[config.mk]
export PLATFORM = asap7
export DESIGN_NAME = fifo_arb
export DESIGN_NICKNAME = d
export VERILOG_FILES = /design/src/rtl/onp_pkg.sv /design/src/rtl/fifo_arb_rr_pick.sv /design/src/rtl/fifo_arb.sv
export SDC_FILE = /design/constraint.sdc
export NUM_CORES = 1
export LEC_CHECK = 0
export BUFFER_PORTS_ARGS = -buffer_cell BUFx4_ASAP7_75t_R
export CAP_MARGIN = 20
export CORE_MARGIN = 2
export CORE_UTILIZATION = 51
export CORNER = BC
export CTS_BUF_LIST = BUFx4_ASAP7_75t_R
export DETAILED_ROUTE_END_ITERATION = 10
export GPL_ROUTABILITY_DRIVEN = 0
export PLACE_DENSITY = 0.95
export SETUP_SLACK_MARGIN = 2.0
export SKIP_LAST_GASP = 1
export SLEW_MARGIN = 10
export SYNTH_ARGS = -nofsm -noshare
export SYNTH_HDL_FRONTEND = slang
export SYNTH_SLANG_ARGS = --single-unit
[constraint.sdc]
# times in ps, capacitances in fF
create_clock -name CLK -period 230 [get_ports CLK]
set_clock_uncertainty 10 [all_clocks]
set_input_delay 23 -clock CLK [delete_from_list [all_inputs] [get_ports CLK]]
set_output_delay 23 -clock CLK [all_outputs]
set_load 2 [all_outputs]
[src/rtl/onp_pkg.sv]
// onp_pkg: constants and types shared by the ONP evaluator blocks.
//   ARB_INIT/ARB_IDLE/ARB_ISSUE : fifo_arb state encodings
//   ONP_FIFO_DEPTH              : depth of the evaluator fifo (16)
//   ARB_N_MAX                   : largest supported fifo_arb requester count
//   arb_ptr_w()                 : width of a requester index for n requesters
// Configuration macro consumed by users of this package: FIFO_ARB_FIXED_PRIO_EN.
package onp_pkg;

  localparam int ONP_FIFO_DEPTH = 16;
  localparam int ARB_N_MAX      = 8;

  typedef enum logic [1:0] {
    ARB_INIT  = 2'd0,
    ARB_IDLE  = 2'd1,
    ARB_ISSUE = 2'd2
  } arb_state_t;

  function automatic int arb_ptr_w(input int n);
    return (n > 1) ? $clog2(n) : 1;
  endfunction

endpackage

[src/rtl/fifo_arb_rr_pick.sv]
// rr_pick: combinational winner selection for fifo_arb.
//   i_req   [N]  : request vector
//   i_ptr   [PW] : index of the previous winner (round-robin build only)
//   o_valid      : at least one request is set
//   o_idx   [PW] : winning requester index
// Macro FIFO_ARB_FIXED_PRIO_EN: when defined the lowest set index wins and
// there is no i_ptr port; otherwise the search starts at i_ptr+1, modulo N.
module rr_pick
  import onp_pkg::*;
#(
  parameter int N  = 4,
  parameter int PW = arb_ptr_w(N)
) (
  input  logic [N-1:0]  i_req,
`ifndef FIFO_ARB_FIXED_PRIO_EN
  input  logic [PW-1:0] i_ptr,
`endif
  output logic          o_valid,
  output logic [PW-1:0] o_idx
);

  logic [PW-1:0] w_cand;

`ifdef FIFO_ARB_FIXED_PRIO_EN
  // Scan from the top down so the lowest set index is the last one written.
  always_comb begin
    o_valid = 1'b0;
    o_idx   = '0;
    w_cand  = '0;
    for (int unsigned k = N; k > 0; k--) begin
      w_cand = PW'(k - 1);
      if (i_req[w_cand]) begin
        o_valid = 1'b1;
        o_idx   = w_cand;
      end
    end
  end
`else
  // Candidates ptr+N down to ptr+1 (mod N): the one nearest above ptr is
  // written last and wins; the previous winner itself has lowest priority.
  always_comb begin
    o_valid = 1'b0;
    o_idx   = '0;
    w_cand  = '0;
    for (int unsigned k = N; k > 0; k--) begin
      w_cand = PW'((32'(i_ptr) + k) % N);
      if (i_req[w_cand]) begin
        o_valid = 1'b1;
        o_idx   = w_cand;
      end
    end
  end
`endif

endmodule

[src/rtl/fifo_arb.sv]
// fifo_arb: write arbiter sharing the single input port of the 16-entry
// fifo between N producers.
//   CLK, RST_N        : clock (rising edge), asynchronous active-low reset
//   REQ_STB [N]       : per-requester request level, held until REQ_ACK
//   REQ_DAT [N*WIDTH] : requester i word at [i*WIDTH +: WIDTH]
//   REQ_ACK [N]       : one-cycle pulse, word of requester i taken
//   FI_STB, FI_DAT    : fifo write strobe / data (registered)
//   FI_BSY            : fifo full
// At most one write every two cycles: the IDLE cycle after each write lets
// FI_BSY reflect that write before the next grant, so a full fifo is never
// written and an acknowledged requester is never granted twice.
// Macro FIFO_ARB_FIXED_PRIO_EN: fixed priority (lowest index wins, no
// round-robin pointer); default build is round-robin.
module fifo_arb
  import onp_pkg::*;
#(
  parameter int WIDTH = 8,
  parameter int N     = 4
) (
  input  logic               CLK,
  input  logic               RST_N,
  input  logic [N-1:0]       REQ_STB,
  input  logic [N*WIDTH-1:0] REQ_DAT,
  output logic [N-1:0]       REQ_ACK,
  output logic               FI_STB,
  output logic [WIDTH-1:0]   FI_DAT,
  input  logic               FI_BSY
);

  localparam int PW = arb_ptr_w(N);

  if (N < 2 || N > ARB_N_MAX) begin : g_bad_n
    $error("fifo_arb: N must be in 2..%0d", ARB_N_MAX);
  end

  arb_state_t       r_state;
  logic             r_fi_stb;
  logic [WIDTH-1:0] r_fi_dat;
  logic [N-1:0]     r_ack;

  logic             w_valid;
  logic [PW-1:0]    w_win;
  logic             w_grant;
  logic [WIDTH-1:0] w_win_dat;

`ifdef FIFO_ARB_FIXED_PRIO_EN
  rr_pick #(
    .N  (N),
    .PW (PW)
  ) u_pick (
    .i_req   (REQ_STB),
    .o_valid (w_valid),
    .o_idx   (w_win)
  );
`else
  logic [PW-1:0] r_ptr;

  rr_pick #(
    .N  (N),
    .PW (PW)
  ) u_pick (
    .i_req   (REQ_STB),
    .i_ptr   (r_ptr),
    .o_valid (w_valid),
    .o_idx   (w_win)
  );

  // Reset to N-1 so requester 0 is first in line.
  always_ff @(posedge CLK or negedge RST_N) begin
    if (!RST_N) begin
      r_ptr <= PW'(N - 1);
    end else if (w_grant) begin
      r_ptr <= w_win;
    end
  end
`endif

  // FI_BSY has priority over any pending request.
  assign w_grant = (r_state == ARB_IDLE) && w_valid && !FI_BSY;

  always_comb begin
    w_win_dat = '0;
    for (int unsigned i = 0; i < N; i++) begin
      if (w_win == PW'(i)) begin
        w_win_dat = REQ_DAT[i*WIDTH +: WIDTH];
      end
    end
  end

  always_ff @(posedge CLK or negedge RST_N) begin
    if (!RST_N) begin
      r_state  <= ARB_INIT;
      r_fi_stb <= 1'b0;
      r_fi_dat <= '0;
      r_ack    <= '0;
    end else begin
      case (r_state)
        ARB_INIT: begin
          r_state  <= ARB_IDLE;
          r_fi_stb <= 1'b0;
          r_ack    <= '0;
        end
        ARB_IDLE: begin
          if (w_grant) begin
            r_state       <= ARB_ISSUE;
            r_fi_stb      <= 1'b1;
            r_fi_dat      <= w_win_dat;
            r_ack         <= '0;
            r_ack[w_win]  <= 1'b1;
          end
        end
        ARB_ISSUE: begin
          r_state  <= ARB_IDLE;
          r_fi_stb <= 1'b0;
          r_ack    <= '0;
        end
        default: begin
          r_state  <= ARB_INIT;
          r_fi_stb <= 1'b0;
          r_ack    <= '0;
        end
      endcase
    end
  end

  assign FI_STB  = r_fi_stb;
  assign FI_DAT  = r_fi_dat;
  assign REQ_ACK = r_ack;

endmodule

==> results of run 1 <==
==> metrics by stage <==
step / utilization, % / hold slack, ps / cell area (um^2) / std cells / power [W]
after floorplan: - / -12.8 / 16.9 / 134 / 0.000506
after global placement: 76.7 / 22.7 / 23.0 / 224 / 0.000622
after detailed placement: 76.7 / 22.6 / 23.0 / 224 / 0.000628
after CTS: 78.4 / 7.80 / 23.5 / 230 / 0.000696
after global routing: 78.4 / 7.46 / 23.5 / 230 / 0.000717
final: 78.4 / 7.21 / 23.5 / 230 / 0.000696
==> state kept, by name (all words and copies together) (netlist names) <==
register  flops
FI_DAT        8
REQ_ACK       4
r_ptr         2
r_state       2
==> power by group <==
group / total, W / internal [W] / switching (W)
logic: 0.000429 / 0.000227 / 0.000201
clock network: 0.0000690 / 0.0000327 / 0.0000363
registers: 0.000199 / 0.000172 / 0.0000263
==> cells in the final DEF, fill, tap and decap left out, drive strengths merged <==
cell | Yosys | routed
AO221 | 9 | 9
NAND3 | 1 | 1
OR2 | 9 | 9
AOI22 | 1 | 1
DFFASRHQN | 16 | 16
AND4 | 7 | 7
OR3 | 2 | 2
NOR2 | 2 | 2
AOI221 | 1 | 1
AO32 | 4 | 4
AOI211 | 1 | 1
OAI21 | 1 | 1
AO211 | 1 | 1
OR4 | 15 | 15
INV | 21 | 22
TIEHI | 1 | 16
OA21 | 2 | 2
NAND2 | 2 | 2
AND2 | 11 | 11
BUF | 5 | 60
AO21 | 4 | 4
AND3 | 1 | 1
OA211 | 2 | 2
==> what timing repair did <==
action                     CTS  global route
resized for setup            0             0
hold buffers                 2             0
setup buffers                0             0
setup endpoints to repair    0             0
hold endpoints to repair    16             0
==> tightest hold or removal path, stage by stage <==
cell	delay (ps)
BUFx2	10
BUFx4	16
BUFx2	30
==> cells in the mapped netlist, drive strengths merged <==
library cell  count  area, um^2
DFFASRHQN        16        6.07
OA211             2       0.233
AND2             11        1.08
AOI221            1       0.204
AO32              4       0.467
AOI22             1       0.146
OA21              2       0.204
OAI21             1       0.117
BUF               5       0.598
NOR2              2       0.175
AO211             1       0.233
OR2               9       0.904
AO221             9        1.34
AND4              7       0.787
AO21              4       0.350
OR4              15        1.55
AND3              1      0.0875
NAND2             2       0.175
AOI211            1       0.175
TIEHI             1      0.0437
INV              21       0.991
OR3               2       0.175
NAND3             1       0.160
==> area by class of cell <==
type	instances	area [um^2]
Inverter	21	0.991
Tie cell	16	0.700
Clock buffer	3	0.306
Multi-Input combinational cell	76	8.56
Timing Repair Buffer	57	5.70
Sequential cell	16	6.07
Tap cell	40	1.17
Fill cell	156	6.49
Clock inverter	1	0.0583
==> metal layers <==
layer  up-vias  global-route usage [%]  part of all wire (%)
M1         562                       -                     -
M7           -                       0                     0
M3         115                    13.2                    51
M4          38                    1.65                    10
M2         771                    11.1                    31
M5           0                    3.22                   8.1
M6           0                       0                     0
==> cells by family after synthesis <==
kind of cell,Yosys count,share of synthesized area (%)
AOI/OAI and AO/OA,26,21.3
DFF,16,37.3
and+or+nand+nor,50,31.3
other,1,0.269
buffers and inverters,26,9.78
==> worst paths after layout <==
kind	startpoint	end	slack [ps]	depth (start not counted)
max	r_state[1]	FI_DAT[1]	13	7
min	RST_N	FI_DAT[6]	7	3
max reg2reg	r_state[1]	FI_DAT[1]	13	7
min reg2reg	r_state[0]	r_state[0]	38	1
max in group asynchronous	RST_N	r_ptr[0]	173	3
min in group CLK	REQ_DAT[14]	FI_DAT[6]	8	3
==> results_dict.tcl, run 1 <==
set metrics [dict create \
    drc 0 \
    root_buffer "BUFx4" \
    path_class "reg -> reg" \
    peakVddDrop_uv 16700 \
    grt_pass1_vias 1430 \
    core_area_um2 30.0 \
    cp.required_ps 245 \
    relSlewSlack_pct 83.0 \
    via_count 1486 \
    numCtsBuffers 3 \
    synthCells 119 \
    dp_hpwl_um 383 \
    routed_via_density 6.46 \
    cp_cell_sequence "INVx2 > OR3x1 > OR2x6 > INVx3 > NAND3x1 > AO221x1 > AND4x2" \
    antenna_left 0 \
    start_util_pct 54.1 \
    hold_path_class "in -> async" \
    yosysWarnings 1 \
    grt_pass1_wl_um 713 \
    cp_max_fo 23 \
    cts_tree "done" \
    synth_seq_area_share_pct 37.3 \
    end_kind "register" \
    grt_use_total_pct 6.03 \
    leakagePower_nw 13.6 \
    setup-tns-final_ps 0 \
    placementRows 20 \
    fin_nets 230 \
    ys_ff_latch 16 \
    maxSlewViolCount 0 \
    critPathBufInv 2 \
    min_period_over_period_pct 94.4 \
    min_period_ps 217 \
    io_pins 52 \
    clk_latency_ps 38 \
    die_w_um 9.65 \
    power_density_nw_per_um2 29600 \
    grt-ovfl-total 0 \
    worstMarginPinSlew_ps 54.4 \
    synth.avg_cell_area_um2 0.137 \
    setup_viol_count_final 0 \
    max_stage_delay_ps 50 \
    synth_cell_types 33 \
    routedWlPerCell_um 2.00 \
    final_hold_viol_count 0 \
    worst_slack_ps 12.9 \
    wl_m4_um 47 \
    clkSinkCount 16 \
    antennaDiodeCount 0 \
    area_delta_synth_final_pct 44.8 \
    drv_cap 0 \
    drt_wl_total_um 459 \
    die_y_um 9.65 \
    firstDrtPassIters 2 \
    m2Wirelength_um 140 \
    crit_arrival_ps 232 \
    crit_path_start_kind "register" \
    portBuffers 51 \
    clkTransAtPathRegs_ps 16 \
    wl_m3_um 234 \
    final_layout_size_suffix_gt1_share_pct 51.6 \
    grt_start_max_net_pins 24 \
    rsz0062_at_grt "no" \
    place_ws_ps 18.7 \
    h-tree-depth 1 \
    critPathSlowestCell "DFFASRHQNx1" \
    status "completed" \
    drtIter0Drc 31 \
    clockBufferDepth 2 \
    synth_area_um2 16.3 \
    die_area_um2 93.0 \
    fmax_mhz 4610 \
    crit_family "simple AND/OR/NAND/NOR gates" \
]
(Power assumes the default switching activity.)
==> run 2, diff against run 1 <==
==> constraint.sdc (replaced) <==
# times in ps, capacitances in fF
create_clock -name CLK -period 230 [get_ports CLK]
set_clock_uncertainty 10 [all_clocks]
set_input_delay 0 -clock CLK [delete_from_list [all_inputs] [get_ports CLK]]
set_output_delay 0 -clock CLK [all_outputs]
set_load 2 [all_outputs]
==> run 2 against run 1 <==
Final cell count grew 17%. Clock power is 2% higher. The flow now finishes with violations (hold timing). Utilization increased by 11 points. Sequential power hardly changed. Largest power group unchanged. Global-route usage is 1.2 points higher. Setup slack lost 9.5 ps.
==> results_dict.tcl, run 2 (synthesis results as in run 1) <==
set metrics [dict create \
    maxSlewViolCount 0 \
    crit_path_start_kind "register" \
    path_class "reg -> reg" \
    grt_start_max_net_pins 24 \
    clockBufferDepth 2 \
    r2r-start "r_ptr[0]" \
    hold_depth 4 \
    largest_reg_flops 8 \
    antennaDiodeCount 0 \
    worstMarginPinSlew_ps 54.2 \
    leakagePower_nw 16.0 \
    die_area_um2 93.0 \
    min_period_ps 227 \
    start_util_pct 54.1 \
    setup-tns-final_ps 0 \
    worst_slack_ps 3.42 \
    worstHoldEndpoint "FI_DAT[1]" \
    die_w_um 9.65 \
    p_sw_w 0.000296 \
    final_hold_viol_count 1 \
    place_ws_ps 26.7 \
    power_frac_clock_pct 9.1 \
    drc 0 \
    power_w 0.000771 \
    status "complete, but fails checks" \
    r2r-end "FI_DAT[4]" \
    grt-ovfl-total 0 \
    area_delta_synth_final_pct 64.3 \
    clkSinkCount 16 \
    crit_arrival_ps 243 \
    setup_viol_count_final 0 \
    pwr-share-seq_pct 26.1 \
    drtIter0Drc 45 \
    h-tree-depth 1 \
    p_comb_share_pct 64.8 \
    numCtsBuffers 3 \
    placementRows 20 \
    switching_share_pct 38.5 \
    via_count 1823 \
    die_y_um 9.65 \
    fmax_mhz 4410 \
    firstDrtPassIters 4 \
    holdWs_ps -0.0556 \
    power_density_nw_per_um2 28900 \
    internal_power_w 0.000474 \
    peakVddDrop_uv 17000 \
    r2r.worst_path.cells 8 \
    clk_latency_ps 38 \
    final_common_cell "BUFx4" \
    routedWlPerCell_um 2.16 \
    violations "hold timing" \
    drt_wl_total_um 584 \
    cp.required_ps 246 \
    cp_max_fo 7 \
    core_area_um2 30.0 \
    worstHoldStart "REQ_DAT[9]" \
    layout_common_cells "BUFx4 (54), BUFx2 (39), INVx1 (17)" \
    fin_nets 270 \
    min_period_over_period_pct 98.5 \
    root_buffer "BUFx4" \
    r2r_slack_ps 3 \
    drv_cap 0 \
    io_pins 52 \
    end_kind "register" \
    portBuffers 51 \
    relSlewSlack_pct 83.1 \
    cts_tree "done" \
    grt_pass1_vias 1719 \
    antenna_left 0 \
    dp_hpwl_um 390 \
    grt_pass1_wl_um 847 \
    rsz0062_at_grt "yes" \
    clkTransAtPathRegs_ps 16 \
    finish.utilization_pct 88.9 \
    grt_use_total_pct 7.23 \
    hold_path_class "in -> reg" \
    routed_via_density 6.75 \
    final_layout_size_suffix_gt1_share_pct 60.4 \
]
[run 2: per-layer routing]
metal  global-route usage [%]  share of wire [%]  vias to the layer above  wire length, um
M2                       13.2                 27                      940              160
M1                          -                  -                      641                -
M7                          0                  0                        -                0
M5                       4.30                8.6                        0               50
M6                          0                  0                        0                0
M4                       1.92                 13                       40               77
M3                       15.6                 51                      202              295
[run 2: worst max path at each step]
stage               start         to  slack, ps
3_3_place_gp     r_ptr[0]  FI_DAT[3]         31
2_1_floorplan    r_ptr[0]  FI_DAT[4]         39
5_1_grt          r_ptr[0]  FI_DAT[1]        0.4
4_1_cts          r_ptr[0]  FI_DAT[4]          5
6_report         r_ptr[0]  FI_DAT[4]          3
3_5_place_dp   r_state[1]  FI_DAT[0]         27
[run 2: metrics by stage]
stage	area [um^2]	std cells
floorplan	16.9	134
global placement	23.1	225
detailed placement	23.1	225
CTS	26.3	268
global route	26.7	270
finish	26.7	270
[run 2: cell type report]
| class | count | area (um^2) |
|---|---|---|
| clock buffer | 3 | 0.306 |
| clock inverter | 1 | 0.0583 |
| fill | 108 | 3.32 |
| inverter | 21 | 1.01 |
| multi-input combinational | 76 | 8.69 |
| sequential | 16 | 6.07 |
| tap | 40 | 1.17 |
| tie | 16 | 0.700 |
| timing repair buffer | 97 | 8.72 |
[run 2: power by group through the flow]
stage	logic (W)	clock network, W	registers (W)
6_report	0.000500	0.0000702	0.000201
3_3_place_gp	0.000425	0	0.000200
4_1_cts	0.000472	0.0000693	0.000198
3_5_place_dp	0.000433	0	0.000201
2_1_floorplan	0.000308	0	0.000198
5_1_grt	0.000514	0.0000728	0.000203
[run 2: worst max-delay path, stage by stage (launching register included)]
cell and delay (ps):
DFFASRHQNx1 55, AND2x4 22, AOI211x1 14, BUFx3 18
OR2x4 21, AO221x2 21, BUFx2 13, AND4x2 25
BUFx2 13
[run 2: repair_timing]
action                                  in CTS  in global routing
hold endpoints to repair                    24                  0
setup buffers                                0                  2
gates resized for setup                      0                  2
endpoints found under the setup margin       0                  5
hold buffers                                39                  0
==> run 3, diff against run 2 <==
- ABC_AREA: not set -> 1
- ABC_CLOCK_PERIOD_IN_PS: not set -> 230
- CORE_ASPECT_RATIO: not set -> 2
- CORE_UTILIZATION: 51 -> 53
- PLACE_DENSITY: 0.95 -> 0.86
==> run 3 against run 2 <==
The run now fails in clock tree synthesis (4_1_cts). Synthesized area increased by 26%. Synthesized cell count increased by 50%.
==> results_dict.tcl, run 3 <==
set metrics [dict create \
    status "did not finish" \
    haltStage "clock tree synthesis (4_1_cts)" \
    error "[ERROR DPL-0038] Utilization greater than 100%, impossible to legalize" \
    clockBufferDepth 2 \
    root_buffer "BUFx4" \
    postCtsSetupRepairBufs 2 \
    io_pins 52 \
    ys.flop_type "DFFASRHQNx1" \
    yosys.area_share.xor_xnor_pct 1.64 \
    h-tree-depth 1 \
    synth_comb_area_leader "simple AND/OR/NAND/NOR gates" \
    synthSimpleGateAreaFrac_pct 38.4 \
    start_util_pct 56.5 \
    die_w_um 8.39 \
    synthCells 178 \
    synth_cell_types 20 \
    die_y_um 12.8 \
    synth_compound_area_share_pct 20.9 \
    synth_most_common_cell "NAND2x1" \
    cts_resized 5 \
    yosysWarnings 1 \
    synth.avg_cell_area_um2 0.115 \
    placementRows 31 \
    synth.top_cell.area_share_pct 29.7 \
    clkSinkCount 16 \
    ys_top_cells_by_count "NAND2x1 (42), INVx1 (29), AOI21x1 (19), NOR2x1 (19)" \
    synth_seq_area_share_pct 29.7 \
    async_reset_ff_share_pct 100 \
    dp_hpwl_um 483 \
    ys_ff_latch 16 \
    yosys.area.top_type "DFFASRHQNx1" \
    portBuffers 51 \
    synth_area_leaders "DFFASRHQNx1 (30%), NAND2x1 (18%), AOI21x1 (11%), NOR2x1 (8.1%), AND2x2 (6.8%)" \
    numCtsBuffers 3 \
    place_ws_ps -22.3 \
    synthAdderAreaFrac_pct 0 \
    cts_hold_buf 74 \
    synth_area_um2 20.4 \
]
-- run 3: cell count changes after synthesis, moves of 7 or more --
cell	previous run	this run
NOR2x1	2	19
NAND2x1	2	42
AND2x2	9	16
OR4x1	14	0
AO221x1	7	0
OR2x2	7	0
AOI21x1	0	19
OAI21x1	1	8
INVx1	17	29
-- run 3: through the flow --
step                      instances  cell area [um^2]
after floorplan                 193              21.1
after global placement          334              30.6
after detailed placement        334              30.6
-- run 3: cell families after synthesis --
group | Yosys count
and+or+nand+nor | 87
DFF | 16
xor gates and xnor gates | 2
other | 1
AOI/OAI and AO/OA | 38
buffers and inverters | 34
==> run 4, diff against run 3 <==
- CORE_AREA: not set -> 2 2 10.1 10.3
- CORE_ASPECT_RATIO: 2 -> not set
- CORE_MARGIN: 2 -> not set
- CORE_UTILIZATION: 53 -> not set
- CTS_BUF_LIST: BUFx4_ASAP7_75t_R -> not set
- DIE_AREA: not set -> 0 0 12.1 12.3
- PLACE_DENSITY: 0.86 -> not set
- PLACE_DENSITY_LB_ADDON: not set -> 0.15
- SETUP_SLACK_MARGIN: 2.0 -> not set
==> run 4 against run 3 <==
The flow now finishes, with violations (setup timing). Synthesized area is the same. Synthesized cell count is the same.
==> results_dict.tcl, run 4 <==
set metrics [dict create \
    status "complete, but fails checks" \
    violations "setup timing" \
    die_w_um 12.1 \
    final_layout_size_suffix_gt1_share_pct 54.3 \
    routed_via_density 5.02 \
    firstDrtPassIters 2 \
    portBuffers 51 \
    worst_slack_ps -14.8 \
    antenna_left 0 \
    regArea_um2 6.07 \
    start_util_pct 31.4 \
    grt_start_max_net_pins 17 \
    min_period_ps 245 \
    final_common_cell "BUFx2" \
    drt_wl_total_um 550 \
    leakagePower_nw 21.6 \
    cts_tree "done" \
    die_y_um 12.3 \
    fmax_mhz 4090 \
    r2r_slack_ps -15 \
    synth_most_common_cell "NAND2x1" \
    placementRows 30 \
    finalNonFillerCells 401 \
    max_stage_delay_ps 48 \
    io_pins 52 \
    cp.required_ps 242 \
    area_delta_synth_final_pct 77.0 \
    peakVddDrop_uv 8580 \
    drv_cap 0 \
    yosysWarnings 1 \
    numCtsBuffers 3 \
    synth_seq_area_share_pct 29.7 \
    multi_input_area_um2 12.9 \
    maxSlewViolCount 0 \
    ys_ff_latch 16 \
    synth_area_um2 20.4 \
    ys.flop_type "DFFASRHQNx1" \
    end_kind "register" \
    clockBufferDepth 2 \
    worstMarginPinSlew_ps 60.6 \
    endpoint "FI_DAT[2]" \
    fin_nets 381 \
    synth.top_cell.area_share_pct 29.7 \
    setup-tns-final_ps -114 \
    async_reset_ff_share_pct 100 \
    worstSetupStartpoint "r_ptr[0]" \
    dp_hpwl_um 424 \
    placedCellCount 320 \
    path_class "reg -> reg" \
    r2r-end "FI_DAT[2]" \
    synth_area_leaders "DFFASRHQNx1 (30%), NAND2x1 (18%), AOI21x1 (11%), NOR2x1 (8.1%), AND2x2 (6.8%)" \
    h-tree-depth 1 \
    clkTransAtPathRegs_ps 23 \
    crit_arrival_ps 256 \
    drtIter0Drc 25 \
    critPathSlowestCell "DFFASRHQNx1" \
    largest_reg_flops 8 \
    yosys.area.top_type "DFFASRHQNx1" \
    via_count 2014 \
    min_period_over_period_pct 106 \
    cp_max_fo 9 \
    fillCellCount 356 \
    die_area_um2 149 \
    clkSinkCount 16 \
    power_density_nw_per_um2 40200 \
    grt_use_total_pct 4.59 \
    cp_cell_sequence "BUFx3 > XOR2x2 > NAND2x1 > AOI21x1 > OAI21x1 > INVx3 > AOI21x1 > BUFx6f > NAND2x1 > NAND2x1 > NOR2x1 > AOI21x1" \
    finish.utilization_pct 55.5 \
    rsz0062_at_grt "yes" \
    grt_pass1_vias 2025 \
    synth.avg_cell_area_um2 0.115 \
    clk_latency_ps 33 \
    root_buffer "BUFx2" \
    routedWlPerCell_um 1.37 \
    crit_path_start_kind "register" \
    core_area_um2 65.2 \
    final_hold_viol_count 0 \
    synthCells 178 \
    ys_top_cells_by_count "NAND2x1 (42), INVx1 (29), AOI21x1 (19), NOR2x1 (19)" \
    synth_cell_types 20 \
    antennaDiodeCount 0 \
    layout_common_cells "BUFx2 (76), BUFx4 (51), NAND2x1 (38)" \
    grt_pass1_wl_um 901 \
    drc 0 \
    hold_path_class "in -> reg" \
    r2r-start "r_ptr[0]" \
    relSlewSlack_pct 81.1 \
    r2r.worst_path.cells 12 \
    grt-ovfl-total 0 \
    setup_viol_count_final 8 \
]
run 4: cell counts after synthesis:
Identical to the previous run, type by type.
run 4: how the worst min path moves through the flow:
stage,depth (start not counted),to,start,slack (ps)
3_3_place_gp,1,FI_DAT[1],RST_N,-1
5_1_grt,5,FI_DAT[7],REQ_DAT[7],1
3_5_place_dp,1,FI_DAT[1],RST_N,-1
2_1_floorplan,0,r_ptr[0],RST_N,-36
4_1_cts,5,FI_DAT[7],REQ_DAT[7],0.8
6_report,5,FI_DAT[7],REQ_DAT[7],0.4
run 4: logic make-up (layout without fill, tap and decap cells):
family          Yosys count  count (layout)  synth area share, %
simple gates             87              87                 38.4
compound gates           38              38                 20.9
buf+inv                  34             182                 9.20
flops                    16              16                 29.7
xor+xnor                  2               2                 1.64
other cells               1              16                0.214
run 4: per-stage QoR:
step           total power (W)  instance area, um^2  hold WS (ps)  setup WS, ps
2_1_floorplan          0.00101                 21.1         -35.8         -16.0
3_3_place_gp           0.00130                 29.4         -1.41         -20.7
3_5_place_dp           0.00130                 29.4         -1.10         -20.7
4_1_cts                0.00146                 36.1         0.850         -14.8
5_1_grt                0.00152                 36.2          1.31         -23.6
6_report               0.00145                 36.2         0.430         -14.8
run 4: critical path: cells and delay by family, from the launching register on:
kind / cells / cell delay, ps
compound gates: 4 / 53
simple gates: 4 / 44
buf+inv: 3 / 47
flops: 1 / 48
xor+xnor: 1 / 28
run 4: power breakdown:
part	switching, W	total [W]	internal, W
Combinational	0.000641	0.00118	0.000542
Sequential	0.0000291	0.000199	0.000169
Clock	0.0000355	0.0000727	0.0000372
run 4: what timing repair did:
action	CTS	global route
setup endpoints to repair	14	11
pin swaps	22	8
gates resized for setup	17	2
hold endpoints to repair	26	0
setup buffers	3	0
cloned	1	0
hold buffers	73	0
run 4: area by class of cell:
cell class,instances,area share (%)
Clock buffer,4,1.09
Inverter,31,3.95
Multi-Input combinational cell,127,35.7
Sequential cell,16,16.8
Tap cell,60,4.83
Tie cell,16,1.93
Timing Repair Buffer,147,35.7
run 4: layer usage:
layer	vias up	track usage, %	wire (um)
M7	-	0	0
M6	0	0	0
M5	0	2.48	45
M4	29	1.98	53
M3	80	9.35	249
M2	1046	8.59	201
M1	859	-	-
